## src/rtl/crc_stream_pkg.sv

```systemverilog
`default_nettype none
// +----------------------------------------------------------------------+
// | crc_stream_pkg : shared types and sizing helpers for the appender     |
// | Revision: 1.0                                                        |
// +----------------------------------------------------------------------+
package crc_stream_pkg;

  typedef enum logic [0:0] {
    PASS   = 1'b0,
    APPEND = 1'b1
  } state_t;

  localparam int CNT_W_MIN = 1;

  function automatic int crc_bytes(input int width);
    return width / 8;
  endfunction

  function automatic int cnt_width(input int width);
    int w;
    w = $clog2(width / 8);
    return (w < CNT_W_MIN) ? CNT_W_MIN : w;
  endfunction

endpackage
`default_nettype wire

```

## src/rtl/crc_generator.sv

```systemverilog
`default_nettype none
// +----------------------------------------------------------------------+
// | crc_generator : MSB-first, non-reflected parallel CRC engine          |
// | Revision: 1.0                                                        |
// +----------------------------------------------------------------------+
module crc_generator #(
  parameter int                  DATAWIDTH  = 8,
  parameter int                  CRCWIDTH   = 16,
  parameter logic [CRCWIDTH-1:0] POLYNOMIAL = 'h8005,
  parameter logic [CRCWIDTH-1:0] INITCRC    = 'hFFFF
) (
  input  logic                 clk,
  input  logic                 reset,
  input  logic                 clkena,
  input  logic                 init,
  input  logic [DATAWIDTH-1:0] data,
  output logic [CRCWIDTH-1:0]  crc_old,
  output logic [CRCWIDTH-1:0]  crc_new
);

  logic [CRCWIDTH-1:0] r_crc;

  always_comb begin
    logic [CRCWIDTH-1:0] v;
    v = r_crc;
    for (int i = DATAWIDTH - 1; i >= 0; i--) begin
      if (v[CRCWIDTH-1] ^ data[i]) v = (v << 1) ^ POLYNOMIAL;
      else                         v = v << 1;
    end
    crc_new = v;
  end

  // init wins over the update so the engine restarts cleanly after the last byte
  always_ff @(posedge clk or posedge reset) begin
    if (reset)       r_crc <= INITCRC;
    else if (clkena) r_crc <= init ? INITCRC : crc_new;
  end

  assign crc_old = r_crc;

endmodule
`default_nettype wire

```

## src/rtl/crc_stream_appender.sv

```systemverilog
`default_nettype none
// +----------------------------------------------------------------------+
// | crc_stream_appender : forwards sop/eop byte packets and appends the   |
// | CRC MSB first. Optional macro CRC_STREAM_XOROUT_EN applies XOROUT.    |
// | Revision: 1.0                                                        |
// +----------------------------------------------------------------------+
module crc_stream_appender
  import crc_stream_pkg::*;
#(
  parameter int                  CRCWIDTH   = 16,
  parameter logic [CRCWIDTH-1:0] POLYNOMIAL = 16'h8005,
  parameter logic [CRCWIDTH-1:0] INITCRC    = 16'hFFFF,
  parameter logic [CRCWIDTH-1:0] XOROUT     = 16'hFFFF
) (
  input  logic       reset,
  input  logic       clk,
  input  logic [7:0] i_dat,
  input  logic       i_val,
  input  logic       i_sop,
  input  logic       i_eop,
  output logic       i_rdy,
  output logic [7:0] o_dat,
  output logic       o_val,
  output logic       o_sop,
  output logic       o_eop,
  input  logic       o_rdy,
  output logic       err_sop,
  output logic       err_eop
);

  localparam int              NBYTES = crc_bytes(CRCWIDTH);
  localparam int              CNTW   = cnt_width(CRCWIDTH);
  localparam logic [CNTW-1:0] C_LAST = CNTW'(NBYTES - 1);

  state_t              r_state;
  state_t              w_state_next;
  logic                r_in_pkt;
  logic [CRCWIDTH-1:0] r_hold;
  logic [CNTW-1:0]     r_cnt;
  logic                r_err_sop;
  logic                r_err_eop;

  logic                w_i_rdy;
  logic                w_acc;
  logic                w_last;
  logic [CRCWIDTH-1:0] w_crc_new;
  logic [CRCWIDTH-1:0] w_crc_unused;
  logic [CRCWIDTH-1:0] w_hold_next;

  assign w_i_rdy = (r_state == PASS) & o_rdy;
  assign w_acc   = i_val & w_i_rdy;
  assign w_last  = (r_cnt == C_LAST);
  assign i_rdy   = w_i_rdy;

  crc_generator #(
    .DATAWIDTH (8),
    .CRCWIDTH  (CRCWIDTH),
    .POLYNOMIAL(POLYNOMIAL),
    .INITCRC   (INITCRC)
  ) u_crc (
    .clk    (clk),
    .reset  (reset),
    .clkena (w_acc),
    .init   (w_acc & i_eop),
    .data   (i_dat),
    .crc_old(w_crc_unused),
    .crc_new(w_crc_new)
  );

`ifdef CRC_STREAM_XOROUT_EN
  assign w_hold_next = w_crc_new ^ XOROUT;
`else
  logic [CRCWIDTH-1:0] w_xorout_unused;
  assign w_xorout_unused = XOROUT;
  assign w_hold_next     = w_crc_new;
`endif

  always_comb begin
    w_state_next = r_state;
    o_dat        = i_dat;
    o_val        = i_val;
    o_sop        = i_sop;
    o_eop        = 1'b0;
    case (r_state)
      PASS: begin
        if (w_acc && i_eop) w_state_next = APPEND;
      end
      APPEND: begin
        o_val = 1'b1;
        o_sop = 1'b0;
        o_dat = r_hold[CRCWIDTH-1-8*int'(r_cnt) -: 8];
        o_eop = w_last;
        if (o_rdy && w_last) w_state_next = PASS;
      end
      default: w_state_next = PASS;
    endcase
  end

  always_ff @(posedge clk or posedge reset) begin
    if (reset) begin
      r_state   <= PASS;
      r_in_pkt  <= 1'b0;
      r_hold    <= '0;
      r_cnt     <= '0;
      r_err_sop <= 1'b0;
      r_err_eop <= 1'b0;
    end else begin
      r_state   <= w_state_next;
      r_err_sop <= w_acc & i_sop & r_in_pkt;
      r_err_eop <= w_acc & ~i_sop & ~r_in_pkt;
      if (w_acc && i_eop)      r_in_pkt <= 1'b0;
      else if (w_acc && i_sop) r_in_pkt <= 1'b1;
      if (w_acc && i_eop) begin
        r_hold <= w_hold_next;
        r_cnt  <= '0;
      end else if (r_state == APPEND && o_rdy) begin
        r_cnt <= w_last ? '0 : r_cnt + 1'b1;
      end
    end
  end

  assign err_sop = r_err_sop;
  assign err_eop = r_err_eop;

endmodule
`default_nettype wire

```

## config.mk

```make
export PLATFORM = asap7
export DESIGN_NAME = crc_stream_appender
export DESIGN_NICKNAME = d
export VERILOG_FILES = /design/src/rtl/crc_stream_pkg.sv /design/src/rtl/crc_generator.sv /design/src/rtl/crc_stream_appender.sv
export SDC_FILE = /design/constraint.sdc
export NUM_CORES = 1
export LEC_CHECK = 0
export BUFFER_PORTS_ARGS = -buffer_cell BUFx3_ASAP7_75t_R
export CELL_PAD_IN_SITES_DETAIL_PLACEMENT = 0
export CELL_PAD_IN_SITES_GLOBAL_PLACEMENT = 2
export CORE_AREA = 1 1 11.3 8.5
export CORNER = TC
export DETAILED_ROUTE_END_ITERATION = 10
export DIE_AREA = 0 0 12.3 9.5
export GPL_TIMING_DRIVEN = 0
export PLACE_DENSITY_LB_ADDON = 0.1
export SETUP_SLACK_MARGIN = 50.0
export SLEW_MARGIN = 40
export SYNTH_ARGS = -nofsm -noshare
export SYNTH_HDL_FRONTEND = slang
export SYNTH_SLANG_ARGS = --single-unit
```

## constraint.sdc

```tcl
# times in ps, capacitances in fF
create_clock -name clk -period 290 [get_ports clk]
set_input_delay 0 -clock clk [delete_from_list [all_inputs] [get_ports clk]]
set_output_delay 0 -clock clk [all_outputs]
set_load 5 [all_outputs]
```

==> metrics.md, run 1 <==
| Metric | Value |
|---|---|
| Pwr dens | `24,800 mW/mm²` |
| Post-Syn Instances | `183` |
| Cells after DPL | `301` |
| Pint | `0.000575 W` |
| H-Tree Depth | `2` |
| CP Data Required Time | `324 ps` |
| Final core occ | `0.522` |
| Max Cap Viol | `0` |
| Crit path to | `u_crc.crc_old[15]` |
| Clk pwr share | `0.104` |
| First-pass GRT wire length | `991 µm` |
| Max Clock Freq | `3610 MHz` |
| M2 WL | `284 µm` |
| Largest area contributor in the netlist | `DFFASRHQNx1` |
| GR Overflow Total | `0` |
| Final hold violations | `0` |
| RR Endpoint | `u_crc.crc_old[15]` |
| Placeable Area | `74.8 µm²` |
| Avg Inst Size Synth | `0.159 µm²` |
| DRT Pass-1 Iters | `2` |
| R2R setup slack | `13 ps` |
| Slew Viols, Final | `0` |
| Critical path origin | `u_crc.crc_old[11]` |
| Leakage | `29.0 nW` |
| Slew @ Worst Pin | `54.7 ps` |
| P_sw | `0.000394 W` |
| Initial Util | `0.389` |
| DR vias | `2,045` |
| WL/cell | `1.88 µm` |
| Vias in the first global route | `1,853` |
| M3 global-route usage | `0.123` |
| RSZ-0062 raised after global routing | `true` |
| Data arrival, critical path | `311 ps` |
| Comb power frac | `0.596` |
| Post-synthesis sequential area ratio | `0.482` |
| # diodes | `0` |
| Vias per inst | `6.05` |
| Root Driver | `BUFx2` |
| Period minus WS final | `277 ps` |
| Rel. slew slack | `0.829` |
| Synth unique cells | `20` |
| Grt M4 use | `0.0178` |
| Worst Reg-to-Reg Cells | `6` |
| Seq pwr share | `0.301` |
| Post-synth top area share | `0.482` |
| Crit path max fanout | `3` |
| Status | `finished clean` |
| Hold wc startpoint | `o_rdy` |
| Largest net degree at the start of global routing | `17` |
| # DRC | `0` |
| Most Crowded Layer GR | `M2` |
| CTS Buf Count | `5` |
| Fraction of layout cells with a size suffix above 1 | `0.408` |
| WS Path Type | `reg -> reg` |
| # nets final | `297` |
| CTS max path bufs | `2` |
| Syn. warnings | `1` |
| Detailed placement HPWL | `456 µm` |
| Synth top area cells | `DFFASRHQNx1 (48%), XNOR2x2 (6.6%), AOI21x1 (6.0%)` |
| RR Startpoint | `u_crc.crc_old[11]` |
| Die extent in y | `9.50 µm` |
| M3 WL | `285 µm` |
| Yosys reg bits | `37` |
| GR Util All Layers | `0.0703` |
| CTS tree | `done` |
| Die Wd | `12.3 µm` |
| Hold WC Path Type | `in -> reg` |
| DIE AREA | `117 µm²` |
| Routed WL | `636 µm` |
| M2 global-route usage | `0.186` |
| Rows | `27` |
| Setup violators final | `0` |
| Clock Sinks | `37` |
| Final Non-Filler Cells | `338` |
| Skew-Pair Late Insertion Delay | `53 ps` |
| Worst-path clk slew | `36 ps` |
| Port bufs | `26` |
| DR WL M4 | `47 µm` |
| Worst VDD drop | `5.89 mV` |
| DRT iter0 DRCs | `31` |
| IO Count | `28` |
| Crit. End Element | `flop` |
| Antenna Violating Nets Remaining | `0` |
| Post-Syn Area | `29.1 µm²` |
| Skew final | `5.07 ps` |
| Final GP Congestion | `0.537` |
| Final period utilization | `0.956` |
| Net Sw Frac | `0.407` |
| Setup TNS | `0 ps` |
| Synth-to-Final Area Change | `34.2%` |
| CP startpoint kind | `flop` |
## routing by layer
layer  vias to the layer above  part of all wire
M5                           0             0.031
M7                           -                 0
M4                          24             0.074
M2                        1178              0.45
M3                          90              0.45
M1                         753                 -
M6                           0                 0
## cell usage in the layout, fill, tap and decap left out, drive strengths merged
cell | synthesis | routed
AND2 | 8 | 8
AND3 | 13 | 13
AO21 | 12 | 12
AOI21 | 15 | 15
AOI22 | 11 | 11
BUF | 10 | 74
DFFASRHQN | 37 | 37
INV | 17 | 18
NAND2 | 17 | 17
NOR2 | 2 | 2
OA21 | 6 | 6
OA211 | 8 | 8
OAI21 | 1 | 1
OR2 | 1 | 1
OR3 | 1 | 1
TIEHI | 1 | 37
XNOR2 | 20 | 20
XOR2 | 3 | 3
## through the flow
step	area (µm²)	power, W	worst slack, ps	hold WS [ps]
detailed placement	35.1	0.000806	2.83	8.69
global route	39.1	0.00101	3.36	0.176
floorplan	30.7	0.000712	21.3	7.00
finish	39.1	0.000970	12.9	1.39
global placement	34.5	0.000806	3.38	25.8
CTS	38.5	0.000962	8.37	0.581
## cell families (layout without fill, tap and decap cells)
family                 Yosys count  in the layout  synth area share
AO/OA/AOI/OAI                   53             53             0.208
other                            1             37           0.00150
XOR/XNOR                        23             23             0.131
buffers and inverters           27             92            0.0506
AND/OR/NAND/NOR                 42             42             0.126
flip-flops                      37             37             0.482
## worst max-delay path: stages (launching register included)
cell         delay, ps
DFFASRHQNx1         75
XNOR2x1             33
XNOR2x1             31
XOR2x1              31
XNOR2x1             35
XNOR2x1             35
AOI22x1             18
## worst min path at each step
| stage | to | slack, ps | cells past startpoint |
|---|---|---|---|
| floorplan | err_eop | 7 | 2 |
| global placement | err_eop | 26 | 3 |
| detailed placement | r_cnt | 9 | 2 |
| CTS | r_state | 0.6 | 5 |
| global route | r_hold[1] | 0.2 | 4 |
| finish | r_state | 1 | 5 |
## synthesized netlist by cell type, drive strengths merged
| cell type | n |
|---|---|
| AND2 | 8 |
| AND3 | 13 |
| AO21 | 12 |
| AOI21 | 15 |
| AOI22 | 11 |
| BUF | 10 |
| DFFASRHQN | 37 |
| INV | 17 |
| NAND2 | 17 |
| NOR2 | 2 |
| OA21 | 6 |
| OA211 | 8 |
| OAI21 | 1 |
| OR2 | 1 |
| OR3 | 1 |
| TIEHI | 1 |
| XNOR2 | 20 |
| XOR2 | 3 |
## registers in the layout (all words and copies together), names as in the netlist
name and count:
err_eop 1, err_sop 1, r_cnt 1, r_hold 16, r_in_pkt 1, r_state 1
u_crc.crc_old 16
## final cells by class
type | instances | area, µm²
repair inverters | 1 | 0.0437
multi-input cells | 118 | 13.8
tie cells | 37 | 1.62
well taps | 54 | 1.57
fillers | 452 | 35.7
repair buffers | 56 | 5.23
inverters | 17 | 0.787
clock buffers | 8 | 0.846
flip-flops and latches | 37 | 14.0
plain buffers | 10 | 1.14
## power by group through the flow
| stage | logic (W) | clock network [W] | registers, W |
|---|---|---|---|
| after floorplan | 0.000421 | 0 | 0.000291 |
| after global routing | 0.000605 | 0.000106 | 0.000296 |
| after CTS | 0.000569 | 0.000102 | 0.000291 |
| after detailed placement | 0.000509 | 0 | 0.000298 |
| after global placement | 0.000508 | 0 | 0.000298 |
| final | 0.000578 | 0.000100 | 0.000292 |
## what timing repair did
action	in CTS	in global routing
pin swaps	8	9
gates resized for setup	16	8
setup endpoints to repair	42	31
endpoints found under the hold margin	55	4
hold buffers	14	1
cloned	1	0
setup buffers	11	2
Note: power is estimated with default switching activity, not from simulation.
==> run 2: changes to the inputs <==
==> constraint.sdc (replaced) <==
# times in ps, capacitances in fF
create_clock -name clk -period 290 [get_ports clk]
set_input_delay 58 -clock clk [delete_from_list [all_inputs] [get_ports clk]]
set_output_delay 58 -clock clk [all_outputs]
set_load 5 [all_outputs]
==> metrics.md, run 2 (same netlist as run 1, synthesis figures left out) <==
| Metric | Value |
|---|---|
| Status | `finished with violations (was finished clean)` |
| Failing checks | `setup timing` |
| Vias per inst | `6.20 (was 6.05)` |
| Most common cell on crit path | `BUFx3 (was XNOR2x1)` |
| Routed WL | `648 µm (was 636 µm)` |
| IO Count | `28 (unchanged)` |
| DRT Pass-1 Iters | `2 (unchanged)` |
| Skew-Pair Late Insertion Delay | `54 ps (was 53 ps)` |
| Crit-path cells | `BUFx6f, BUFx3, NAND2x1, OA211x2, AO21x1, BUFx3 (was XNOR2x1, XNOR2x1, XOR2x1, XNOR2x1, XNOR2x1, AOI22x1)` |
| Rel. slew slack | `0.808 (was 0.829)` |
| Clock Sinks | `37 (unchanged)` |
| # nets final | `296 (was 297)` |
| Placeable Area | `74.8 µm² (unchanged)` |
| GR Util All Layers | `0.0704 (was 0.0703)` |
| Die Wd | `12.3 µm (unchanged)` |
| Pwr dens | `24,600 mW/mm² (was 24,800 mW/mm²)` |
| Worst VDD drop | `6.70 mV (was 5.89 mV)` |
| Max Cap Viol | `0 (unchanged)` |
| Max Clock Freq | `3230 MHz (was 3610 MHz)` |
| Setup WS post-layout | `-19.7 ps (was 12.9 ps)` |
| Final GP Congestion | `0.529 (was 0.537)` |
| Largest net degree at the start of global routing | `17 (unchanged)` |
| CP startpoint kind | `flop (unchanged)` |
| Most frequent cells in the layout | `BUFx3 (37), DFFASRHQNx1 (37), TIEHIx1 (37) (was BUFx3 (38), DFFASRHQNx1 (37), TIEHIx1 (37))` |
| Final Non-Filler Cells | `337 (was 338)` |
| DIE AREA | `117 µm² (unchanged)` |
| Rows | `27 (unchanged)` |
| Antenna Violating Nets Remaining | `0 (unchanged)` |
| DRT iter0 DRCs | `44 (was 31)` |
| Fraction of layout cells with a size suffix above 1 | `0.417 (was 0.408)` |
| Setup TNS | `-148 ps (was 0 ps)` |
| Hold WC Path Type | `in -> async (was in -> reg)` |
| CTS tree | `done (unchanged)` |
| # DRC | `0 (unchanged)` |
| Root Driver | `BUFx2 (unchanged)` |
| Vias in the first global route | `1,793 (was 1,853)` |
| Period minus WS final | `310 ps (was 277 ps)` |
| DR vias | `2,090 (was 2,045)` |
| Worst slack at placement | `3.31 ps (was 2.83 ps)` |
| Worst-path clk slew | `33 ps (was 36 ps)` |
| Data arrival, critical path | `252 ps (was 311 ps)` |
| Slew @ Worst Pin | `61.5 ps (was 54.7 ps)` |
| Synth-to-Final Area Change | `39.4% (was 34.2%)` |
| Final period utilization | `1.07 (was 0.956)` |
| H-Tree Depth | `2 (unchanged)` |
| Total power | `0.00100 W (was 0.000970 W)` |
| Slowest-stage cell, CP | `DFFASRHQNx1 (unchanged)` |
| Largest stage delay, worst path | `64 ps (was 75 ps)` |
| Initial Util | `0.389 (unchanged)` |
| RSZ-0062 raised after global routing | `true (unchanged)` |
| First-pass GRT wire length | `992 µm (was 991 µm)` |
| # diodes | `0 (unchanged)` |
| CTS Buf Count | `5 (unchanged)` |
| Port bufs | `26 (unchanged)` |
| CTS max path bufs | `2 (unchanged)` |
| Final hold violations | `0 (unchanged)` |
| Detailed placement HPWL | `468 µm (was 456 µm)` |
| WS Path Type | `reg -> out (was reg -> reg)` |
| WL/cell | `1.92 µm (was 1.88 µm)` |
| Skew final | `5.53 ps (was 5.07 ps)` |
| Leakage | `33.6 nW (was 29.0 nW)` |
| CP Data Required Time | `232 ps (was 324 ps)` |
| Crit. End Element | `output pin (was flop)` |
| Die extent in y | `9.50 µm (unchanged)` |
| Crit path max fanout | `6 (was 3)` |
| GR Overflow Total | `0 (unchanged)` |
| Cells after DPL | `301 (unchanged)` |
| Slew Viols, Final | `0 (unchanged)` |
| Setup violators final | `8 (was 0)` |
## run 2: final timing paths
path                                        start          endpoint  slack [ps]  cells after the start
worst max-delay path                        r_cnt          o_dat[1]         -20                      6
worst min register to register         r_hold[14]        r_hold[14]          57                      1
worst min-delay path                        reset             r_cnt           5                      2
worst max register to register  u_crc.crc_old[14]        r_hold[15]          20                      6
min in group clk                            i_sop           err_eop          23                      3
max in group asynchronous                   reset  u_crc.crc_old[9]         211                      3
## run 2: area by class of cell
class	count	area, µm²
clock buffer	8	0.919
multi-input combinational	118	14.0
timing repair buffer	56	6.21
buffer	10	1.47
fill	409	34.2
inverter	17	0.773
sequential	37	14.0
tap	54	1.57
tie	37	1.62
## run 2: critical path: cells and delay by family, from the launching register on
kind	cells	cell delay [ps]
AND/OR/NAND/NOR	1	9
AO/OA/AOI/OAI	2	58
buffers and inverters	3	66
flip-flops	1	64
## run 2: metrics by stage
step	cell area, µm²	hold slack [ps]	util
CTS	38.9	3.17	0.520
finish	40.6	4.50	0.542
global route	40.6	1.16	0.542
floorplan	30.7	56.9	-
detailed placement	35.1	59.1	0.469
global placement	34.6	58.8	0.462
## run 2: repair_timing
action                                  CTS  global route
resized for setup                        39            18
setup buffers                            16             8
hold buffers                              0             0
endpoints found under the setup margin   45            36
hold endpoints to repair                  0             0
pin swaps                                16             6
gates cloned                              1             3
## run 2: report_power, final
group / internal [W] / leakage (nW) / switching [W]
sequential: 0.000243 / 7.08 / 0.0000478
combinational: 0.000302 / 25.4 / 0.000301
clock: 0.0000549 / 1.13 / 0.0000510
total: 0.000600 / 33.6 / 0.000400
## run 2: per-layer routing
metal  track usage  routed length [µm]  up-vias
M2           0.194                 292     1179
M3           0.115                 278      135
M1               -                   -      753
M6               0                   0        0
M5          0.0187                  19        0
M4          0.0182                  58       23
M7               0                   0        -
==> run 3: changes to the inputs <==
--- a/config.mk
+++ b/config.mk
@@ -7,11 +7,11 @@
 export LEC_CHECK = 0
 export BUFFER_PORTS_ARGS = -buffer_cell BUFx3_ASAP7_75t_R
 export CELL_PAD_IN_SITES_DETAIL_PLACEMENT = 0
-export CELL_PAD_IN_SITES_GLOBAL_PLACEMENT = 2
-export CORE_AREA = 1 1 11.3 8.5
+export CELL_PAD_IN_SITES_GLOBAL_PLACEMENT = 1
+export CORE_AREA = 1 1 10.6 7.9
 export CORNER = TC
 export DETAILED_ROUTE_END_ITERATION = 10
-export DIE_AREA = 0 0 12.3 9.5
+export DIE_AREA = 0 0 11.6 8.9
 export GPL_TIMING_DRIVEN = 0
 export PLACE_DENSITY_LB_ADDON = 0.1
 export SETUP_SLACK_MARGIN = 50.0
==> metrics.md, run 3 (same netlist as run 1, synthesis figures left out) <==
| Metric | Value |
|---|---|
| Leakage | `34.2 nW (was 33.6 nW)` |
| GR Util All Layers | `0.0822 (was 0.0704)` |
| RSZ-0062 raised after global routing | `true (unchanged)` |
| Max Clock Freq | `3180 MHz (was 3230 MHz)` |
| Pwr dens | `24,500 mW/mm² (was 24,600 mW/mm²)` |
| R2R setup slack | `15 ps (was 20 ps)` |
| P_sw | `0.000405 W (was 0.000400 W)` |
| Routed WL | `666 µm (was 648 µm)` |
| Period minus WS final | `314 ps (was 310 ps)` |
| Die Wd | `11.6 µm (was 12.3 µm)` |
| Root Driver | `BUFx2 (unchanged)` |
| Detailed placement HPWL | `446 µm (was 468 µm)` |
| Pint | `0.000601 W (was 0.000600 W)` |
| Slew @ Worst Pin | `55.0 ps (was 61.5 ps)` |
| CTS max path bufs | `2 (unchanged)` |
| Slew Viols, Final | `0 (unchanged)` |
| DRT Pass-1 Iters | `3 (was 2)` |
| IO Count | `28 (unchanged)` |
| DIE AREA | `103 µm² (was 117 µm²)` |
| GR Overflow Total | `0 (unchanged)` |
| DRT iter0 DRCs | `64 (was 44)` |
| Status | `finished with violations (unchanged)` |
| Antenna Violating Nets Remaining | `0 (unchanged)` |
| Worst slack at placement | `4.68 ps (was 3.31 ps)` |
| Net Sw Frac | `0.402 (was 0.400)` |
| CTS Buf Count | `5 (unchanged)` |
| Vias per inst | `6.35 (was 6.20)` |
| Die extent in y | `8.90 µm (was 9.50 µm)` |
| RR Startpoint | `u_crc.crc_old[14] (unchanged)` |
| First-pass GRT wire length | `1010 µm (was 992 µm)` |
| CTS tree | `done (unchanged)` |
| Worst-path clk slew | `37 ps (was 33 ps)` |
| Max Cap Viol | `0 (unchanged)` |
| # DRC | `0 (unchanged)` |
| Vias in the first global route | `1,893 (was 1,793)` |
| Area after DPL | `35.0 µm² (was 35.1 µm²)` |
| Clock Sinks | `37 (unchanged)` |
| Placeable Area | `64.5 µm² (was 74.8 µm²)` |
| DR vias | `2,134 (was 2,090)` |
| Skew final | `5.03 ps (was 5.53 ps)` |
| Rel. slew slack | `0.828 (was 0.808)` |
| Seq pwr share | `0.289 (was 0.291)` |
| Clk pwr share | `0.102 (was 0.106)` |
| Hold WC Path Type | `in -> async (unchanged)` |
| H-Tree Depth | `2 (unchanged)` |
| CP Data Required Time | `232 ps (about the same)` |
| WS Path Type | `reg -> out (unchanged)` |
| Critical path origin | `r_cnt (unchanged)` |
| CP startpoint kind | `flop (unchanged)` |
| Setup violators final | `8 (unchanged)` |
| Cells after DPL | `297 (was 301)` |
| Skew-Pair Late Insertion Delay | `55 ps (was 54 ps)` |
| # nets final | `299 (was 296)` |
| Comb power frac | `0.609 (was 0.603)` |
| Hold WS | `16.5 ps (was 4.50 ps)` |
| Fraction of layout cells with a size suffix above 1 | `0.423 (was 0.417)` |
| Worst VDD drop | `8.60 mV (was 6.70 mV)` |
| Final GP Congestion | `0.513 (was 0.529)` |
| Largest net degree at the start of global routing | `17 (unchanged)` |
| Data arrival, critical path | `256 ps (was 252 ps)` |
| Final Non-Filler Cells | `336 (was 337)` |
| Setup TNS | `-180 ps (was -148 ps)` |
| Setup WS post-layout | `-24.3 ps (was -19.7 ps)` |
| Final Cell Area | `41.0 µm² (was 40.6 µm²)` |
| # diodes | `0 (unchanged)` |
| Initial Util | `0.451 (was 0.389)` |
| WL/cell | `1.98 µm (was 1.92 µm)` |
| Most common library cell in the layout ignoring fill and taps | `BUFx3` |
| Rows | `25 (was 27)` |
| Most frequent cells in the layout | `BUFx3 (39), DFFASRHQNx1 (37), TIEHIx1 (37) (was BUFx3 (37), DFFASRHQNx1 (37), TIEHIx1 (37))` |
| Crit path max fanout | `6 (unchanged)` |
| Synth-to-Final Area Change | `40.8% (was 39.4%)` |
| Final period utilization | `1.08 (was 1.07)` |
| Crit. End Element | `output pin (unchanged)` |
| Final hold violations | `0 (unchanged)` |
| Failing checks | `setup timing (unchanged)` |
| Port bufs | `26 (unchanged)` |
[run 3: cell types whose count changed in the layout (fill, tap and decap cells not counted), moves of 2 or more]
cell and change:
BUFx3 +2, BUFx12f +2, BUFx8 -2, BUFx6f -3, AND2x2 -2, AND2x4 +2
BUFx2 +2
[run 3: critical path, stage by stage (launching register included)]
cell,delay [ps]
DFFASRHQNx1,65
BUFx6f,24
BUFx6f,20
NAND2x1,8
OA211x2,36
AO21x1,23
BUFx3,23
[run 3: timing repair]
item / in CTS / in global routing
setup buffers: 21 / 2
cloned: 6 / 1
hold buffers: 0 / 1
pin swaps: 20 / 9
resized for setup: 54 / 6
endpoints found under the setup margin: 46 / 49
hold endpoints to repair: 0 / 7
[run 3: per-stage QoR]
step | utilization | total power [W]
3_3_place_gp | 0.534 | 0.000801
3_5_place_dp | 0.542 | 0.000805
4_1_cts | 0.623 | 0.000997
6_report | 0.635 | 0.00101
5_1_grt | 0.635 | 0.00104
2_1_floorplan | - | 0.000714
[run 3: cell type report]
class / count / area [µm²]
multi-input cells: 118 / 14.2
repair inverters: 1 / 0.0437
clock buffers: 7 / 0.773
flip-flops and latches: 37 / 14.0
tie cells: 37 / 1.62
repair buffers: 58 / 6.36
well taps: 50 / 1.46
inverters: 17 / 0.773
clock inverters: 1 / 0.0875
fillers: 340 / 23.5
plain buffers: 10 / 1.62
[run 3: worst paths after layout]
check / end / cells after the start
max in group asynchronous: u_crc.crc_old[10] / 5
worst min-delay path: r_cnt / 3
worst min register to register: r_hold[10] / 1
min in group clk: err_eop / 3
worst max register to register: u_crc.crc_old[15] / 6
worst max-delay path: o_dat[4] / 6
[run 3: power by group through the flow]
stage | registers [W] | clock network, W | logic [W]
finish | 0.000291 | 0.000102 | 0.000613
global route | 0.000295 | 0.000107 | 0.000636
CTS | 0.000290 | 0.000103 | 0.000605
detailed placement | 0.000298 | 0 | 0.000507
global placement | 0.000297 | 0 | 0.000504
floorplan | 0.000291 | 0 | 0.000423
[run 3: routing by layer]
metal,share of wire,GRT usage,vias up,wire length [µm]
M1,-,-,762,-
M2,0.41,0.201,1202,273
M3,0.46,0.155,147,304
M4,0.10,0.0221,23,67
M5,0.032,0.0241,0,21
M6,0,0,0,0
M7,0,0,-,0
